This design was run with a modified .lib file in place of the original IHP SG13G2 PDK's. Gate delays, capacitances and power were changed (see the excerpt below), so these are not the results of the original IHP SG13G2. The PDK's .lef, .gds and wire RC files are unchanged.

[src/rtl/rf_arb_pkg.sv]
// Shared types and constants for the register-file write-port arbiter.
package rf_arb_pkg;

    localparam int REG_W   = 32;
    localparam int ADDR_W  = 5;
    localparam int DEPTH   = 2;
    localparam int AGE_MAX = 3;

    localparam int CNT_W  = $clog2(DEPTH + 1);
    localparam int PTR_W  = $clog2(DEPTH);
    localparam int AGE_W  = 2;
    localparam int PEND_W = (1 << ADDR_W) - 1;

    typedef enum logic [1:0] {
        IDLE  = 2'd0,
        PEND  = 2'd1,
        FORCE = 2'd2
    } arb_state_e;

    typedef struct packed {
        logic [ADDR_W-1:0] wn;
        logic [REG_W-1:0]  wd;
    } wbuf_entry_t;

    // One-hot scoreboard mask for a register; r0 maps to an empty mask.
    function automatic logic [PEND_W-1:0] reg_bit(input logic [ADDR_W-1:0] addr);
        reg_bit = '0;
        if (addr != '0) begin
            reg_bit[addr - ADDR_W'(1)] = 1'b1;
        end
    endfunction

endpackage

[src/rtl/rf_wbuf.sv]
// Small FIFO holding multi-cycle results until the write port is free.
module rf_wbuf
    import rf_arb_pkg::*;
(
    input  logic              Clk,
    input  logic              Rst_n,
    input  logic              push,
    input  wbuf_entry_t       push_data,
    input  logic              pop,
    output logic [CNT_W-1:0]  count,
    output wbuf_entry_t       head,
    output logic              empty,
    output logic              full
);

    wbuf_entry_t      mem [DEPTH];
    logic [PTR_W-1:0] rd_ptr;
    logic [PTR_W-1:0] wr_ptr;
    logic             do_pop;
    logic             do_push;

    assign empty   = (count == '0);
    assign full    = (count == CNT_W'(DEPTH));
    assign do_pop  = pop && !empty;
    // A full buffer still takes a push when the head leaves at the same edge.
    assign do_push = push && (!full || do_pop);
    assign head    = mem[rd_ptr];

    // Entry storage.
    // NOTE: data storage has no reset; count gates visibility, so stale entries are never observed.
    always_ff @(posedge Clk) begin
        if (do_push) begin
            mem[wr_ptr] <= push_data;
        end
    end

    // Pointers and occupancy; pointers wrap naturally since DEPTH is a power of two.
    // NOTE: sequential state uses non-blocking assignments so every flop samples pre-edge values.
    always_ff @(posedge Clk or negedge Rst_n) begin
        if (!Rst_n) begin
            rd_ptr <= '0;
            wr_ptr <= '0;
            count  <= '0;
        end else begin
            if (do_push) begin
                wr_ptr <= wr_ptr + PTR_W'(1);
            end
            if (do_pop) begin
                rd_ptr <= rd_ptr + PTR_W'(1);
            end
            if (do_push && !do_pop) begin
                count <= count + CNT_W'(1);
            end else if (do_pop && !do_push) begin
                count <= count - CNT_W'(1);
            end
        end
    end

endmodule

[src/rtl/rf_write_arbiter.sv]
// Shares the register-file write port between the WB stage and the
// multi-cycle unit, tracks in-flight destinations and raises decode stalls.
module rf_write_arbiter
    import rf_arb_pkg::*;
(
    input  logic              Clk,
    input  logic              Rst_n,
    input  logic              WB_RegWrite,
    input  logic [ADDR_W-1:0] WB_WN,
    input  logic [REG_W-1:0]  WB_WD,
    input  logic              MC_Valid,
    input  logic [ADDR_W-1:0] MC_WN,
    input  logic [REG_W-1:0]  MC_WD,
    output logic              MC_Ready,
    input  logic              Issue_Valid,
    input  logic [ADDR_W-1:0] Issue_WN,
    input  logic [ADDR_W-1:0] RN1,
    input  logic [ADDR_W-1:0] RN2,
    input  logic [ADDR_W-1:0] DN,
    output logic              Stall,
    output logic              RF_RegWrite,
    output logic [ADDR_W-1:0] RF_WN,
    output logic [REG_W-1:0]  RF_WD,
    output logic [PEND_W-1:0] Pending
);

    localparam logic [AGE_W-1:0] AGE_LIM = AGE_W'(AGE_MAX);

    logic              wb_grant;
    logic              push;
    logic              pop;
    logic [CNT_W-1:0]  count;
    wbuf_entry_t       head;
    wbuf_entry_t       push_data;
    logic              buf_empty;
    logic              buf_full;
    logic              hazard;
    logic [PEND_W-1:0] set_mask;
    logic [PEND_W-1:0] clr_mask;
    logic [PEND_W-1:0] src_mask;
    arb_state_e        state;
    arb_state_e        state_next;
    logic [AGE_W-1:0]  age;
    logic [AGE_W-1:0]  age_next;
    logic [AGE_W-1:0]  age_inc;

    // A WB write to r0 is a no-op, so it does not claim the port.
    assign wb_grant  = WB_RegWrite && (WB_WN != '0);
    assign pop       = !wb_grant && !buf_empty;
    assign MC_Ready  = Rst_n && !buf_full;
    assign push      = MC_Valid && MC_Ready;
    assign push_data = '{wn: MC_WN, wd: MC_WD};

    rf_wbuf u_wbuf (
        .Clk       (Clk),
        .Rst_n     (Rst_n),
        .push      (push),
        .push_data (push_data),
        .pop       (pop),
        .count     (count),
        .head      (head),
        .empty     (buf_empty),
        .full      (buf_full)
    );

    // Write-port mux: WB first, then the buffer head, otherwise idle.
    // NOTE: every always_comb output gets a default first so no latch is inferred.
    always_comb begin
        RF_RegWrite = 1'b0;
        RF_WN       = '0;
        RF_WD       = '0;
        if (wb_grant) begin
            RF_RegWrite = 1'b1;
            RF_WN       = WB_WN;
            RF_WD       = WB_WD;
        end else if (!buf_empty) begin
            RF_RegWrite = 1'b1;
            RF_WN       = head.wn;
            RF_WD       = head.wd;
        end
    end

    // Scoreboard update masks; a same-cycle set overrides the clear.
    always_comb begin
        set_mask = Issue_Valid ? reg_bit(Issue_WN) : '0;
        clr_mask = pop ? reg_bit(head.wn) : '0;
        src_mask = reg_bit(RN1) | reg_bit(RN2) | reg_bit(DN);
    end

    // In-flight destination scoreboard.
    always_ff @(posedge Clk or negedge Rst_n) begin
        if (!Rst_n) begin
            Pending <= '0;
        end else begin
            Pending <= (Pending & ~clr_mask) | set_mask;
        end
    end

    // Decode stall on a hazard or while a starved head forces a bubble.
    always_comb begin
        hazard = |(Pending & src_mask);
        Stall  = hazard || (state == FORCE);
    end

    // Starvation tracker: age of the buffer head, saturating at AGE_MAX.
    always_comb begin
        state_next = state;
        age_next   = age;
        age_inc    = (age == AGE_LIM) ? age : age + AGE_W'(1);
        case (state)
            IDLE: begin
                age_next = '0;
                if (push) begin
                    state_next = PEND;
                end
            end
            PEND, FORCE: begin
                if (pop) begin
                    age_next   = '0;
                    state_next = (count == CNT_W'(1) && !push) ? IDLE : PEND;
                end else begin
                    age_next = age_inc;
                    if (age_inc == AGE_LIM) begin
                        state_next = FORCE;
                    end
                end
            end
            default: begin
                state_next = IDLE;
                age_next   = '0;
            end
        endcase
    end

    // Starvation state registers.
    always_ff @(posedge Clk or negedge Rst_n) begin
        if (!Rst_n) begin
            state <= IDLE;
            age   <= '0;
        end else begin
            state <= state_next;
            age   <= age_next;
        end
    end

endmodule

[config.mk]
export PLATFORM = ihp-sg13g2
export DESIGN_NAME = rf_write_arbiter
export DESIGN_NICKNAME = d
export VERILOG_FILES = /design/src/rtl/rf_arb_pkg.sv /design/src/rtl/rf_wbuf.sv /design/src/rtl/rf_write_arbiter.sv
export SDC_FILE = /design/constraint.sdc
export NUM_CORES = 1
export LEC_CHECK = 0
export BUFFER_PORTS_ARGS = -buffer_cell sg13g2_buf_2
export CAP_MARGIN = 20
export CELL_PAD_IN_SITES_DETAIL_PLACEMENT = 0
export CELL_PAD_IN_SITES_GLOBAL_PLACEMENT = 2
export CORE_MARGIN = 18
export CORE_UTILIZATION = 40
export CTS_BUF_LIST = sg13g2_buf_8
export DETAILED_ROUTE_END_ITERATION = 8
export LIB_FILES = /design/modified/sg13g2_stdcell_typ_1p20V_25C.lib
export PLACE_DENSITY_LB_ADDON = 0.1
export SLEW_MARGIN = 30
export SYNTH_ARGS = -nofsm -noshare
export SYNTH_HDL_FRONTEND = slang
export SYNTH_HIERARCHICAL = 1
export SYNTH_SLANG_ARGS = --single-unit
[constraint.sdc]
create_clock -name Clk -period 7.7 [get_ports Clk]
set_input_delay 0.385 -clock Clk [delete_from_list [all_inputs] [get_ports Clk]]
set_output_delay 0.385 -clock Clk [all_outputs]
set_load 0.01 [all_outputs]
[ihp-sg13g2_excerpts/config.mk]
# From ihp-sg13g2/config.mk (excerpt)
# A value set with ?= is a default, which the design's own settings replace.
export DONT_USE_CELLS += \
sg13g2_lgcp_1 \
sg13g2_sighold \
sg13g2_slgcp_1 \
sg13g2_dfrbp_2
export IO_PLACER_V ?= Metal2
export IO_PLACER_H ?= Metal3
export MIN_ROUTING_LAYER    ?= Metal2
export MAX_ROUTING_LAYER    ?= Metal5
[ihp-sg13g2_excerpts/tech.lef]
# From ihp-sg13g2/lef/sg13g2_tech.lef (excerpt)
LAYER Metal2
  TYPE ROUTING ;
  DIRECTION VERTICAL ;
  PITCH 0.48 ;
  WIDTH 0.20 ;
END Metal2
LAYER Metal3
  TYPE ROUTING ;
  DIRECTION HORIZONTAL ;
  PITCH 0.42 ;
  WIDTH 0.20 ;
END Metal3
LAYER Metal4
  TYPE ROUTING ;
  DIRECTION VERTICAL ;
  PITCH 0.48 ;
  WIDTH 0.20 ;
END Metal4
LAYER Metal5
  TYPE ROUTING ;
  DIRECTION HORIZONTAL ;
  PITCH 0.42 ;
  WIDTH 0.20 ;
END Metal5
# From ihp-sg13g2/lef/sg13g2_stdcell.lef (excerpt)
SITE CoreSite
  CLASS CORE ;
  SIZE 0.48 BY 3.78 ;
END CoreSite
[ihp-sg13g2_excerpts/setRC.tcl]
# From ihp-sg13g2/setRC.tcl (excerpt)
# Resistance in kohm and capacitance in pF, per um of wire. Final timing uses extracted values instead.
set_layer_rc -layer Metal2 -resistance 2.53519E-03 -capacitance 1.69121E-04
set_layer_rc -layer Metal3 -resistance 1.54329E-03 -capacitance 1.82832E-04
set_layer_rc -layer Metal4 -resistance 6.31424E-04 -capacitance 1.66454E-04
set_layer_rc -layer Metal5 -resistance 6.84051E-04 -capacitance 8.57431E-05
set_wire_rc -signal -resistance 2.07259E-03 -capacitance 1.73072E-04
set_wire_rc -clock -resistance 2.48603E-03 -capacitance 1.44812E-04
[ihp-sg13g2_excerpts/modified/cells.lib]
/* modified .lib (not the original values) */
/* An excerpt, not the whole library; the values are the modified ones that the flow read. It holds,
   for a selection of cell families, the type with the most total area after synthesis of the first
   run. It also covers part of the worst setup path after synthesis of the first run. Some of that
   path's arcs have their delay table, with only the index points near the path's slews and loads.
   Of an arc's conditions, only those that set its delay on the path are kept. The other tables are
   samples, cut to their first index points. Other cells, attributes and tables are omitted. */
/* /design/modified/sg13g2_stdcell_typ_1p20V_25C.lib (modified) */
library (sg13g2_stdcell_typ_1p20V_25C) {
  delay_model : table_lookup;
  capacitive_load_unit (1,pf);
  leakage_power_unit : "1pW";
  time_unit : "1ns";
  voltage_unit : "1V";
  input_threshold_pct_fall : 50;
  input_threshold_pct_rise : 50;
  nom_voltage : 1.2;
  output_threshold_pct_fall : 50;
  output_threshold_pct_rise : 50;
  slew_lower_threshold_pct_fall : 20;
  slew_lower_threshold_pct_rise : 20;
  slew_upper_threshold_pct_fall : 80;
  slew_upper_threshold_pct_rise : 80;
  power_lut_template (POWER_7x7ds1) {
    variable_1 : input_transition_time;
    variable_2 : total_output_net_capacitance;
  }
  lu_table_template (TIMING_DELAY_7x7ds1) {
    variable_1 : input_net_transition;
    variable_2 : total_output_net_capacitance;
  }
  power_lut_template (passive_POWER_7x1ds1) {
    variable_1 : input_transition_time;
  }
  cell (sg13g2_a22oi_1) {
    area : 10.8486;
    cell_leakage_power : 94.4282;
    pin (Y) {
      direction : "output";
      function : "!((A1*A2)+(B1*B2))";
      timing () {
        related_pin : "A1";
        timing_sense : negative_unate;
        timing_type : combinational;
        cell_rise (TIMING_DELAY_7x7ds1) {
          index_1 ("0.0186, 0.0966");
          index_2 ("0.001, 0.0234");
          values ( \
            "0.0784092, 0.269047", \
            "0.118941, 0.317341" \
          );
        }
      }
    }
    pin (A1) {
      direction : "input";
      capacitance : 0.00341397;
      rise_capacitance : 0.00338863;
      fall_capacitance : 0.00343932;
    }
    pin (A2) {
      direction : "input";
      capacitance : 0.00340526;
      rise_capacitance : 0.00346177;
      fall_capacitance : 0.00334876;
    }
    pin (B1) {
      direction : "input";
      capacitance : 0.00334166;
      rise_capacitance : 0.00349256;
      fall_capacitance : 0.00319077;
    }
    pin (B2) {
      direction : "input";
      capacitance : 0.00331693;
      rise_capacitance : 0.00338667;
      fall_capacitance : 0.0032472;
    }
  }
  cell (sg13g2_and2_1) {
    area : 9.072;
    cell_leakage_power : 88.0704;
    pin (X) {
      direction : "output";
      function : "(A*B)";
      timing () {
        related_pin : "A";
        timing_sense : positive_unate;
        timing_type : combinational;
        cell_rise (TIMING_DELAY_7x7ds1) {
          index_1 ("0.0186, 0.0966");
          index_2 ("0.001, 0.0234");
          values ( \
            "0.108065, 0.220184", \
            "0.160534, 0.274239" \
          );
        }
      }
    }
    pin (A) {
      direction : "input";
      capacitance : 0.00254256;
      rise_capacitance : 0.00254437;
      fall_capacitance : 0.00254074;
    }
    pin (B) {
      direction : "input";
      capacitance : 0.00253612;
      rise_capacitance : 0.0025895;
      fall_capacitance : 0.00248274;
    }
  }
  cell (sg13g2_buf_16) {
    area : 45.36;
    cell_leakage_power : 1136.02;
    pin (X) {
      direction : "output";
      function : "A";
    }
    pin (A) {
      direction : "input";
      capacitance : 0.0194369;
      rise_capacitance : 0.0197628;
      fall_capacitance : 0.019111;
    }
  }
  cell (sg13g2_buf_2) {
    area : 9.072;
    pin (X) {
      direction : "output";
      function : "A";
      timing () {
        related_pin : "A";
        timing_sense : positive_unate;
        timing_type : combinational;
        cell_rise (TIMING_DELAY_7x7ds1) {
          index_1 ("0.0186, 0.0966, 0.174, 0.3294");
          index_2 ("0.001, 0.0468, 0.078, 0.1296");
          values ( \
            "0.0885879, 0.199399, 0.268548, 0.38223", \
            "0.147743, 0.260262, 0.329335, 0.442939", \
            "0.186018, 0.300878, 0.370057, 0.483801", \
            "0.241411, 0.362953, 0.431005, 0.544087" \
          );
        }
      }
    }
    pin (A) {
      direction : "input";
      capacitance : 0.00298596;
      rise_capacitance : 0.00303582;
      fall_capacitance : 0.00293609;
    }
  }
  cell (sg13g2_dfrbpq_1) {
    area : 48.9888;
    cell_leakage_power : 382.887;
    pin (Q) {
      direction : "output";
      function : "IQ";
      timing () {
        related_pin : "CLK";
        timing_sense : non_unate;
        timing_type : rising_edge;
        cell_rise (TIMING_DELAY_7x7ds1) {
          index_1 ("0.0186, 0.0966");
          index_2 ("0.001, 0.0234");
          values ( \
            "0.271983, 0.385507", \
            "0.337356, 0.451881" \
          );
        }
      }
    }
    pin (CLK) {
      direction : "input";
      capacitance : 0.00382216;
      rise_capacitance : 0.0040977;
      fall_capacitance : 0.00350069;
      internal_power () {
        rise_power (passive_POWER_7x1ds1) {
          index_1 ("0.0186, 0.0966, 0.174");
          values ( \
            "0.00673855, 0.0065029, 0.00651901" \
          );
        }
      }
    }
    pin (D) {
      direction : "input";
      capacitance : 0.00195908;
      rise_capacitance : 0.00194515;
      fall_capacitance : 0.00197301;
    }
    pin (RESET_B) {
      direction : "input";
      capacitance : 0.00701959;
      rise_capacitance : 0.00703329;
      fall_capacitance : 0.00700816;
    }
    ff (IQ,IQN) {
      clear : "RESET_B'";
      clocked_on : "CLK";
      next_state : "D";
    }
  }
  cell (sg13g2_inv_1) {
    area : 5.4432;
    cell_leakage_power : 27.0914;
    pin (Y) {
      direction : "output";
      function : "!(A)";
      timing () {
        related_pin : "A";
        timing_sense : negative_unate;
        timing_type : combinational;
        cell_rise (TIMING_DELAY_7x7ds1) {
          index_1 ("0.0186, 0.0966, 0.174");
          index_2 ("0.001, 0.0234, 0.039");
          values ( \
            "0.0281736, 0.116309, 0.175548", \
            "0.0545718, 0.174509, 0.236109", \
            "0.0677592, 0.220611, 0.289395" \
          );
        }
      }
    }
    pin (A) {
      direction : "input";
      capacitance : 0.00329757;
      rise_capacitance : 0.00335708;
      fall_capacitance : 0.00323807;
    }
  }
  cell (sg13g2_mux2_1) {
    area : 18.144;
    cell_leakage_power : 206.925;
    pin (X) {
      direction : "output";
      function : "(!S*A0)+(S*A1)";
      timing () {
        related_pin : "S";
        timing_sense : negative_unate;
        timing_type : combinational;
        when : "(A0 * !A1)";
        cell_fall (TIMING_DELAY_7x7ds1) {
          index_1 ("0.174, 0.3294");
          index_2 ("0.001, 0.0234");
          values ( \
            "0.353677, 0.47425", \
            "0.409521, 0.530266" \
          );
        }
      }
      internal_power () {
        related_pin : "S";
        rise_power (POWER_7x7ds1) {
          index_1 ("0.0186, 0.0966, 0.174");
          index_2 ("0.001, 0.0234, 0.039");
          values ( \
            "0.00825986, 0.00860621, 0.00863123", \
            "0.00817674, 0.00850552, 0.00855867", \
            "0.00814835, 0.0084127, 0.00846876" \
          );
        }
      }
    }
    pin (A0) {
      direction : "input";
      capacitance : 0.00342008;
      rise_capacitance : 0.0034723;
      fall_capacitance : 0.00336784;
    }
    pin (A1) {
      direction : "input";
      capacitance : 0.00354807;
      rise_capacitance : 0.00360009;
      fall_capacitance : 0.00349605;
    }
    pin (S) {
      direction : "input";
      capacitance : 0.00621188;
      rise_capacitance : 0.00626881;
      fall_capacitance : 0.00615496;
    }
  }
  cell (sg13g2_nand2_1) {
    area : 7.2576;
    pin (Y) {
      direction : "output";
      function : "!(A*B)";
      timing () {
        related_pin : "B";
        timing_sense : negative_unate;
        timing_type : combinational;
        cell_fall (TIMING_DELAY_7x7ds1) {
          index_1 ("0.0186, 0.0966, 0.174");
          index_2 ("0.001, 0.0234, 0.039");
          values ( \
            "0.0560974, 0.20508, 0.306974", \
            "0.095511, 0.264096, 0.367245", \
            "0.118354, 0.314174, 0.422403" \
          );
        }
      }
    }
    pin (A) {
      direction : "input";
      capacitance : 0.00297251;
      rise_capacitance : 0.00301547;
      fall_capacitance : 0.00292955;
    }
    pin (B) {
      direction : "input";
      capacitance : 0.00306746;
      rise_capacitance : 0.00318891;
      fall_capacitance : 0.00294601;
    }
  }
  cell (sg13g2_nand4_1) {
    area : 10.8864;
    cell_leakage_power : 52.1959;
    pin (Y) {
      direction : "output";
      function : "!(A*B*C*D)";
    }
    pin (A) {
      direction : "input";
      capacitance : 0.00295716;
      rise_capacitance : 0.00298954;
      fall_capacitance : 0.00292477;
    }
    pin (B) {
      direction : "input";
      capacitance : 0.00310065;
      rise_capacitance : 0.00320019;
      fall_capacitance : 0.0030011;
    }
    pin (C) {
      direction : "input";
      capacitance : 0.00311994;
      rise_capacitance : 0.00323257;
      fall_capacitance : 0.00300731;
    }
    pin (D) {
      direction : "input";
      capacitance : 0.00308932;
      rise_capacitance : 0.00321491;
      fall_capacitance : 0.00296374;
    }
  }
  cell (sg13g2_nor2b_1) {
    area : 9.072;
    cell_leakage_power : 61.2213;
    pin (Y) {
      direction : "output";
      function : "!(A+!B_N)";
      timing () {
        related_pin : "B_N";
        timing_sense : positive_unate;
        timing_type : combinational;
        cell_rise (TIMING_DELAY_7x7ds1) {
          index_1 ("0.0186, 0.0966, 0.174, 0.3294");
          index_2 ("0.001, 0.0234, 0.039");
          values ( \
            "0.0948956, 0.268223, 0.386752", \
            "0.139166, 0.31282, 0.431714", \
            "0.167625, 0.341518, 0.460368", \
            "0.208111, 0.383055, 0.502182" \
          );
        }
      }
    }
    pin (A) {
      direction : "input";
      capacitance : 0.00362512;
      rise_capacitance : 0.00371675;
      fall_capacitance : 0.00353348;
    }
    pin (B_N) {
      direction : "input";
      capacitance : 0.00280975;
      rise_capacitance : 0.0028472;
      fall_capacitance : 0.00277232;
    }
  }
  cell (sg13g2_o21ai_1) {
    area : 9.072;
    cell_leakage_power : 69.652;
    pin (Y) {
      direction : "output";
      function : "!((A1+A2)*B1)";
      timing () {
        related_pin : "A2";
        timing_sense : negative_unate;
        timing_type : combinational;
        cell_rise (TIMING_DELAY_7x7ds1) {
          index_1 ("0.0966, 0.174, 0.3294");
          index_2 ("0.001, 0.0234, 0.039");
          values ( \
            "0.101961, 0.292311, 0.417271", \
            "0.125909, 0.332682, 0.45815", \
            "0.160458, 0.407731, 0.540592" \
          );
        }
      }
      internal_power () {
        related_pin : "B1";
        rise_power (POWER_7x7ds1) {
          index_1 ("0.0186, 0.0966, 0.174");
          index_2 ("0.001, 0.0234, 0.039");
          values ( \
            "0.00103568, 0.00134975, 0.00134509", \
            "0.000941892, 0.00120541, 0.00122924", \
            "0.00103257, 0.00111695, 0.00120034" \
          );
        }
      }
    }
    pin (A1) {
      direction : "input";
      capacitance : 0.00397843;
      rise_capacitance : 0.00408773;
      fall_capacitance : 0.00386913;
    }
    pin (A2) {
      direction : "input";
      capacitance : 0.00394191;
      rise_capacitance : 0.0041625;
      fall_capacitance : 0.00372132;
    }
    pin (B1) {
      direction : "input";
      capacitance : 0.00378736;
      rise_capacitance : 0.00389355;
      fall_capacitance : 0.00368118;
    }
  }
  cell (sg13g2_or4_1) {
    area : 14.5152;
    cell_leakage_power : 80.6709;
    pin (X) {
      direction : "output";
      function : "(A+B+C+D)";
      timing () {
        related_pin : "A";
        timing_sense : positive_unate;
        timing_type : combinational;
        cell_rise (TIMING_DELAY_7x7ds1) {
          index_1 ("0.0186, 0.0966, 0.174");
          index_2 ("0.001, 0.0234");
          values ( \
            "0.103351, 0.209902", \
            "0.169264, 0.275581", \
            "0.21481, 0.323017" \
          );
        }
      }
    }
    pin (A) {
      direction : "input";
      capacitance : 0.00274312;
      rise_capacitance : 0.00275708;
      fall_capacitance : 0.00272916;
    }
    pin (B) {
      direction : "input";
      capacitance : 0.00264698;
      rise_capacitance : 0.00268419;
      fall_capacitance : 0.00260978;
    }
    pin (C) {
      direction : "input";
      capacitance : 0.00261225;
      rise_capacitance : 0.00266629;
      fall_capacitance : 0.00255823;
    }
    pin (D) {
      direction : "input";
      capacitance : 0.00252523;
      rise_capacitance : 0.00263576;
      fall_capacitance : 0.00241469;
    }
  }
  cell (sg13g2_tiehi) {
    area : 7.2576;
    cell_leakage_power : 46.4529;
    pin (L_HI) {
      direction : "output";
      function : "1";
    }
  }
  cell (sg13g2_xnor2_1) {
    area : 14.5152;
    cell_leakage_power : 81.8021;
    pin (Y) {
      direction : "output";
      function : "!(A^B)";
      timing () {
        related_pin : "B";
        timing_sense : non_unate;
        timing_type : combinational;
        cell_rise (TIMING_DELAY_7x7ds1) {
          index_1 ("0.0966, 0.174, 0.3294, 0.6408");
          index_2 ("0.001, 0.0234, 0.039");
          values ( \
            "0.0746847, 0.214061, 0.303471", \
            "0.0922552, 0.247992, 0.338361", \
            "0.116036, 0.307393, 0.406104", \
            "0.148335, 0.398442, 0.51906" \
          );
        }
      }
    }
    pin (A) {
      direction : "input";
      capacitance : 0.0062964;
      rise_capacitance : 0.00633358;
      fall_capacitance : 0.00625923;
    }
    pin (B) {
      direction : "input";
      capacitance : 0.00569891;
      rise_capacitance : 0.00572276;
      fall_capacitance : 0.00567505;
    }
  }
}
# results with the modified .lib
* The excerpt's cells in the synthesized netlist of the first run
** Instances and area
- dfrbpq_1 :: count 113, total area 5535.7 µm²
- mux2_1 :: count 106, total area 1923.3 µm²
- o21ai_1 :: count 107, total area 970.7 µm²
- nand4_1 :: count 38, total area 413.7 µm²
- nand2_1 :: count 55, total area 399.2 µm²
- buf_16 :: count 6, total area 272.2 µm²
- a22oi_1 :: count 23, total area 249.5 µm²
- nor2b_1 :: count 24, total area 217.7 µm²
- inv_1 :: count 19, total area 103.4 µm²
- and2_1 :: count 11, total area 99.8 µm²
- buf_2 :: count 6, total area 54.4 µm²
- xnor2_1 :: count 3, total area 43.5 µm²
- or4_1 :: count 2, total area 29.0 µm²
- tiehi :: count 1, total area 7.3 µm²
- types not in the excerpt (24) :: count 189, total area 2159.1 µm²
- total :: count 703, total area 12478.6 µm²

* Slew, load and delay along the worst setup path after synthesis of the first run
OpenSTA, ideal clock, no wires.
** Start of the path
- Kind :: reg2reg
- Clock arrival at the launching flip-flop :: 0.0000 ns
** Arcs
- dfrbpq_1 :: timing arc CLK->Q, edges rise->rise, slew at the input 0.0000 ns, fanout 2, load capacitance 0.0056 pF, arc delay 0.2799 ns
- buf_2 :: timing arc A->X, edges rise->rise, slew at the input 0.0609 ns, fanout 10, load capacitance 0.0562 pF, arc delay 0.2533 ns
- buf_2 :: timing arc A->X, edges rise->rise, slew at the input 0.1948 ns, fanout 10, load capacitance 0.0627 pF, arc delay 0.3444 ns
- mux2_1 :: timing arc S->X, edges rise->fall, slew at the input 0.2172 ns, fanout 6, load capacitance 0.0224 pF, arc delay 0.4844 ns
- nor2_2 :: timing arc A->Y, edges fall->rise, slew at the input 0.1646 ns, fanout 5, load capacitance 0.0229 pF, arc delay 0.2057 ns
- xnor2_1 :: timing arc B->Y, edges rise->rise, slew at the input 0.1746 ns, fanout 3, load capacitance 0.0089 pF, arc delay 0.1472 ns
- nor2b_1 :: timing arc B_N->Y, edges rise->rise, slew at the input 0.1234 ns, fanout 2, load capacitance 0.0064 pF, arc delay 0.1907 ns
- nand2_1 :: timing arc B->Y, edges rise->fall, slew at the input 0.1232 ns, fanout 4, load capacitance 0.0152 pF, arc delay 0.2160 ns
- o21ai_1 :: timing arc A2->Y, edges fall->rise, slew at the input 0.1877 ns, fanout 1, load capacitance 0.0039 pF, arc delay 0.1561 ns
- o21ai_1 :: timing arc B1->Y, edges rise->fall, slew at the input 0.1168 ns, fanout 1, load capacitance 0.0020 pF, arc delay 0.0689 ns
** End of the path
- Arrival :: 2.3465 ns
- Required time :: 7.4667 ns
- Setup slack :: 5.1202 ns

# results with the modified .lib
==> out/metrics.yaml, run 1 <==
fillCellCount: 1817
clk_pin_slew_ns: 0.04
antenna_found_initial: 0
design_area_um2: 15400
peakVddDrop_v: 0.00198
io_pins: 170
firstDrtPassIters: 5
finalWorstSetupSlack_ns: 3.59
r2r_start: "u_wbuf/count[0]"
worstHoldStart: "MC_WD[31]"
antenna_left: 0
netlist_instances: 703
synth_area_um2: 12500
rows: 46
hpwl_um: 24600
path_class: "reg2out"
grt_use_total_pct: 9.02
total_power_mw: 2.37
multi_input_comb_area_um2: 6020
ys_seq_elements: 113
timing.hold.ws_ns: 0.211
p_switching_uw: 878
core_area_um2: 30600
dp_slack_ns: 4.10
critPathBufInv: 5
max_stage_delay_ns: 0.53
finalHoldViolCount: 0
drtIter0Drc: 312
die_y_um: 213
crit_slowest_cell: "buf_1"
tap_cells: 0
crit_family: "buffers and inverters"
antenna_cells: 0
wl_um: 30900
clock_sinks: 113
clk_latency_ns: 0.55
fin_skew_ns: 0.0135
path_common_cell: "buf_1"
p_sw_share_pct: 37.0
startpoint: "u_wbuf/rd_ptr"
final_cells: 1014
violations: "max-fanout violations"
clock_tree.root_cell: "buf_8"
die_width_um: 213
p_comb_share_pct: 34.7
clock.fmax_mhz: 243
synth_ff_type: "dfrbpq_1"
clk_path_buf_depth: 3
cts_hold_buf: 0
regArea_um2: 5540
cts-resized-gates: 0
worstSetupStartpointType: "flip-flop"
dpl_cell_area_um2: 14100
drive_gt1_share_pct: 23.8
area_growth_pct: 23.1
min_path_type: "in2reg"
period_needed_ns: 4.11
setup_tns_ns: 0
cts_max_level: 5
worstPathCellList: "buf_1, buf_1, buf_1, buf_1, mux2_1, nand2b_1, o21ai_1, buf_2"
pwr-share-clk_pct: 26.2
crit_arrival_ns: 3.73
slew_viol_final: 0
period_share_pct: 53.4
synth.avg_cell_area_um2: 17.8
cap_violations: 0
gr-total-overflow: 0
cts_buffers: 49
viasPerCell: 6.02
grt_pass1_wl_um: 46300
grt_max_degree: 17
status: "finished, violations left"
crit_required_ns: 7.32
path_max_fanout: 8
fin_util_pct: 50.2
grt_pass1_vias: 6468
wl_per_cell_um: 30.5
tritoncts: "built"
num_vias: 6105
final_nets: 1100
drt_drc_violations_left: 0
drv_fanout: 1
worst_slew_pin_slew_ns: 0.833
yosysSeqAreaShare_pct: 44.4
ys.warnings.count: 4
powerDensity_nw_per_um2: 154
p_int_mw: 1.49
p_leak_nw: 823
end_kind: "primary output"
post-place-cells: 950
synth.distinct_cells: 38
rsz0062_at_grt: "false"
postCtsSetupRepairBufs: 0
start_util_pct: 40.7
setup_violations: 0
p_seq_share_pct: 39.1
place_congestion: 0.579
portBuffers: 169
die_area_um2: 45200
slew_headroom_pct: 66.8
[synthesized netlist by cell type, drive strengths merged, types with 15 or more instances]
master  count  area (um^2)
o21ai     107          971
mux2      120         2200
nor2b      26          243
nor2       15          112
inv        21          118
a22oi      23          250
dfrbpq    113         5540
nand3      28          254
nand2      56          410
nand4      38          414
buf        47          795
nand2b     43          396
[sequential cells by signal (all words and copies together) (netlist names)]
name / count
Pending: 31
age: 2
state: 2
u_wbuf/count: 2
u_wbuf/mem: 74
u_wbuf/rd_ptr: 1
u_wbuf/wr_ptr: 1
[logic make-up (layout without fill, tap and decap cells)]
group | count (synthesis) | after routing | share of synthesized area (%)
simple gates | 251 | 251 | 18.9
compound gates | 146 | 146 | 11.1
mux | 121 | 121 | 18.0
flops | 113 | 113 | 44.4
buf+inv | 68 | 306 | 7.31
xor+xnor | 3 | 3 | 0.349
other cells | 1 | 74 | 0.0582
[metal layers]
layer	share of wire (%)	vias to the layer above	track usage, %	routed length, um
Metal5	0.14	-	0	43
Metal3	48	113	15.8	14900
Metal4	1.7	6	0.0589	513
Metal1	-	3153	-	-
Metal2	50	2833	20.7	15500
[final timing paths]
kind / to / cells past startpoint / slack [ns]
worst max-delay path: RF_WD[22] / 8 / 3.59
worst min-delay path: u_wbuf/mem[0][31] / 2 / 0.21
worst max register to register: u_wbuf/mem[0][22] / 9 / 4.42
worst min register to register: u_wbuf/wr_ptr / 1 / 0.49
max in group asynchronous: Pending[10] / 3 / 6.23
min in group asynchronous: Pending[23] / 1 / 0.35
[final cells by class]
cell class	instances	area share [%]
Inverter	21	0.768
Tie cell	74	3.50
Sequential cell	113	36.0
Timing Repair Buffer	221	12.4
Clock inverter	15	0.531
Clock buffer	49	7.52
Multi-Input combinational cell	521	39.2
[power by group through the flow]
stage	clock, mW	combinational, mW	sequential, mW
after detailed placement	0	0.824	0.934
after floorplan	0	0.596	0.854
after global placement	0	0.818	0.932
final	0.621	0.822	0.928
after global routing	0.660	0.909	0.956
after CTS	0.629	0.831	0.929
[cells in the final DEF (no fill, tap or decap), drive strengths merged, types with 15 or more instances in the layout]
cell	count
nand4	38
nand2	56
buf	270
nor2	15
inv	36
tiehi	74
nor2b	26
nand2b	43
nand3	28
mux2	120
dfrbpq	113
a22oi	23
o21ai	107
[worst reg2reg max path, delay by kind of cell, from the launching register on]
kind / cells / stage delay (ns)
and+or+nand+nor: 4 / 0.78
buffers and inverters: 3 / 1.17
AOI/OAI and AO/OA: 1 / 0.23
muxes: 1 / 0.47
DFF: 1 / 0.40
No activity file was read; power rests on OpenSTA's default activity.
==> run 2, diff against run 1 <==
Settings changed: CORE_UTILIZATION 40 to 34.
Clock period 7.7 ns to 3.3 ns, I/O delays scaled along.
# results with the modified .lib
==> run 2 against run 1 <==
- the flow still finishes with violations (max-fanout violations)
- power up 140%
- sequential power rose by 130%
- combinational power is 140% higher
- via count rose by 1.6%
- count of clock-buffer cells in the layout is the same
- clock power increased by 140%
- flip-flop and latch count is the same
- clock skew shrank 0.0012 ns
- register-to-register slack lost 4.0 ns
- cell count up 4.4%
- global-route usage is 0.64 points lower
- setup slack worse by 3.3 ns
==> out/metrics.yaml, run 2 (synthesis gave the netlist of run 1 again) <==
final_common_cell: "buf_2"  # unchanged
crit_arrival_ns: 2.87  # was 3.73 ns
clock_tree.root_cell: "buf_8"  # unchanged
largest_register_ffs: 74  # unchanged
final_nets: 1145  # was 1,100
p_leak_nw: 1070  # was 823 nW
min_path_type: "in2reg"  # unchanged
die_y_um: 228  # was 213 um
rows: 50  # was 46
setup_violations: 0  # unchanged
antenna_found_initial: 0  # unchanged
path_max_fanout: 5  # was 8
powerDensity_nw_per_um2: 350  # was 154 nW/um^2
cts_buffers: 49  # unchanged
slew_headroom_pct: 65.4  # was 66.8%
worstSetupStartpointType: "flip-flop"  # unchanged
period_share_pct: 91.8
antenna_left: 0  # unchanged
drtIter0Drc: 262  # was 312
period_needed_ns: 3.03
area_growth_pct: 28.4  # was 23.1%
post-place-cells: 959  # was 950
num_vias: 6201  # was 6,105
tritoncts: "built"  # unchanged
clk_path_buf_depth: 3  # unchanged
dpl_cell_area_um2: 14200  # was 14,100 um^2
wl_per_cell_um: 31.0  # was 30.5 um
rsz0062_at_grt: "false"  # unchanged
wl_um: 32900  # was 30,900 um
start_util_pct: 34.6  # was 40.7%
hpwl_um: 26000  # was 24,600 um
cts_max_level: 5  # unchanged
firstDrtPassIters: 5  # unchanged
drv_fanout: 1  # unchanged
drive_gt1_share_pct: 23.1  # was 23.8%
crit_required_ns: 3.13  # was 7.32 ns
top_register: "u_wbuf/mem"  # unchanged
clk_latency_ns: 0.55  # about the same
place_congestion: 0.566  # was 0.579
tap_cells: 0  # unchanged
violations: "max-fanout violations"  # unchanged
clock_sinks: 113  # unchanged
clk_pin_slew_ns: 0.04  # about the same
core_area_um2: 36100  # was 30,600 um^2
end_kind: "primary output"  # unchanged
top_regs: "u_wbuf/mem: 74 flops, Pending: 31 flops"  # unchanged
grt_pass1_wl_um: 49200  # was 46,300 um
peakVddDrop_v: 0.00428  # was 0.00198 V
grt_pass1_vias: 6761  # was 6,468
clock.fmax_mhz: 330
gr-total-overflow: 0  # unchanged
finalHoldViolCount: 0  # unchanged
grt_use_total_pct: 8.38  # was 9.02%
viasPerCell: 5.86  # was 6.02
portBuffers: 169  # unchanged
slew_viol_final: 0  # unchanged
total_power_mw: 5.61  # was 2.37 mW
status: "finished, violations left"  # unchanged
path_class: "reg2out"  # unchanged
antenna_cells: 0  # unchanged
dp_slack_ns: 0.375  # was 4.10 ns
grt_max_degree: 17  # unchanged
die_area_um2: 51800  # was 45,200 um^2
io_pins: 170  # unchanged
layout_common_cells: "171 x buf_2, 112 x dfrbpq_1, 107 x o21ai_1"  # was 169 x buf_2, 113 x dfrbpq_1, 107 x o21ai_1
design_area_um2: 16000  # was 15,400 um^2
cap_violations: 0  # unchanged
worst_slew_pin_slew_ns: 0.867  # was 0.833 ns
final_cells: 1059  # was 1,014
setup_tns_ns: 0  # unchanged
finalWorstSetupSlack_ns: 0.270  # was 3.59 ns
die_width_um: 228  # was 213 um
fin_skew_ns: 0.0123  # was 0.0135 ns
drt_drc_violations_left: 0  # unchanged
-- run 2: changes by cell type in the layout (fill, tap and decap cells not counted) --
cell / change
buf_1: +6
buf_2: +2
buf_4: +1
dfrbpq_1: -1
dfrbpq_2: +1
dlygate4sd3_1: +36
-- run 2: power by group --
part	total [mW]	switching, mW	internal (mW)
clock	1.46	0.588	0.868
combinational	1.99	1.04	0.951
sequential	2.17	0.472	1.69
total	5.61	2.10	3.51
-- run 2: through the flow --
stage,hold WS (ns),utilization [%]
2_1_floorplan,0.334,-
3_3_place_gp,0.472,39.3
3_5_place_dp,0.483,39.3
4_1_cts,0.00234,44.1
5_1_grt,0.0150,44.4
6_report,0.0316,44.4
-- run 2: timing repair --
action	CTS	global route
endpoints found under the hold margin	44	7
hold buffers	30	6
resized for setup	2	2
setup endpoints to repair	8	8
setup buffers	0	0
-- run 2: critical path, cell delays in order (launching register included) --
cell and delay, ns:
dfrbpq_1 0.47, mux2_1 0.33, nand3_1 0.15, nand4_1 0.20
or4_1 0.40, nor4_2 0.22, nand4_1 0.31, buf_2 0.25
-- run 2: layout make-up --
cell class	count	area [um^2]
clock inverters	15	81.6
fillers	2248	20100
clock buffers	49	1160
repair buffers	266	2570
multi-input cells	521	6020
inverters	21	118
flip-flops and latches	113	5540
tie cells	74	537
-- run 2: worst paths after layout --
check	start	to	depth (start not counted)	slack [ns]
hold reg to reg	u_wbuf/wr_ptr	u_wbuf/wr_ptr	1	0.50
max in group asynchronous	Rst_n	u_wbuf/wr_ptr	4	1.62
min in group asynchronous	Rst_n	Pending[1]	1	0.15
hold / removal	MC_WD[7]	u_wbuf/mem[0][7]	2	0.03
setup / recovery	Pending[8]	Stall	7	0.27
setup reg to reg	u_wbuf/count[0]	u_wbuf/mem[0][22]	8	0.47
-- run 2: routing by layer --
layer,wire (um),vias up,global-route usage [%]
Metal4,524,0,0.0509
Metal5,0,-,0
Metal2,16400,2862,19.4
Metal3,15900,87,14.5
Metal1,-,3252,-
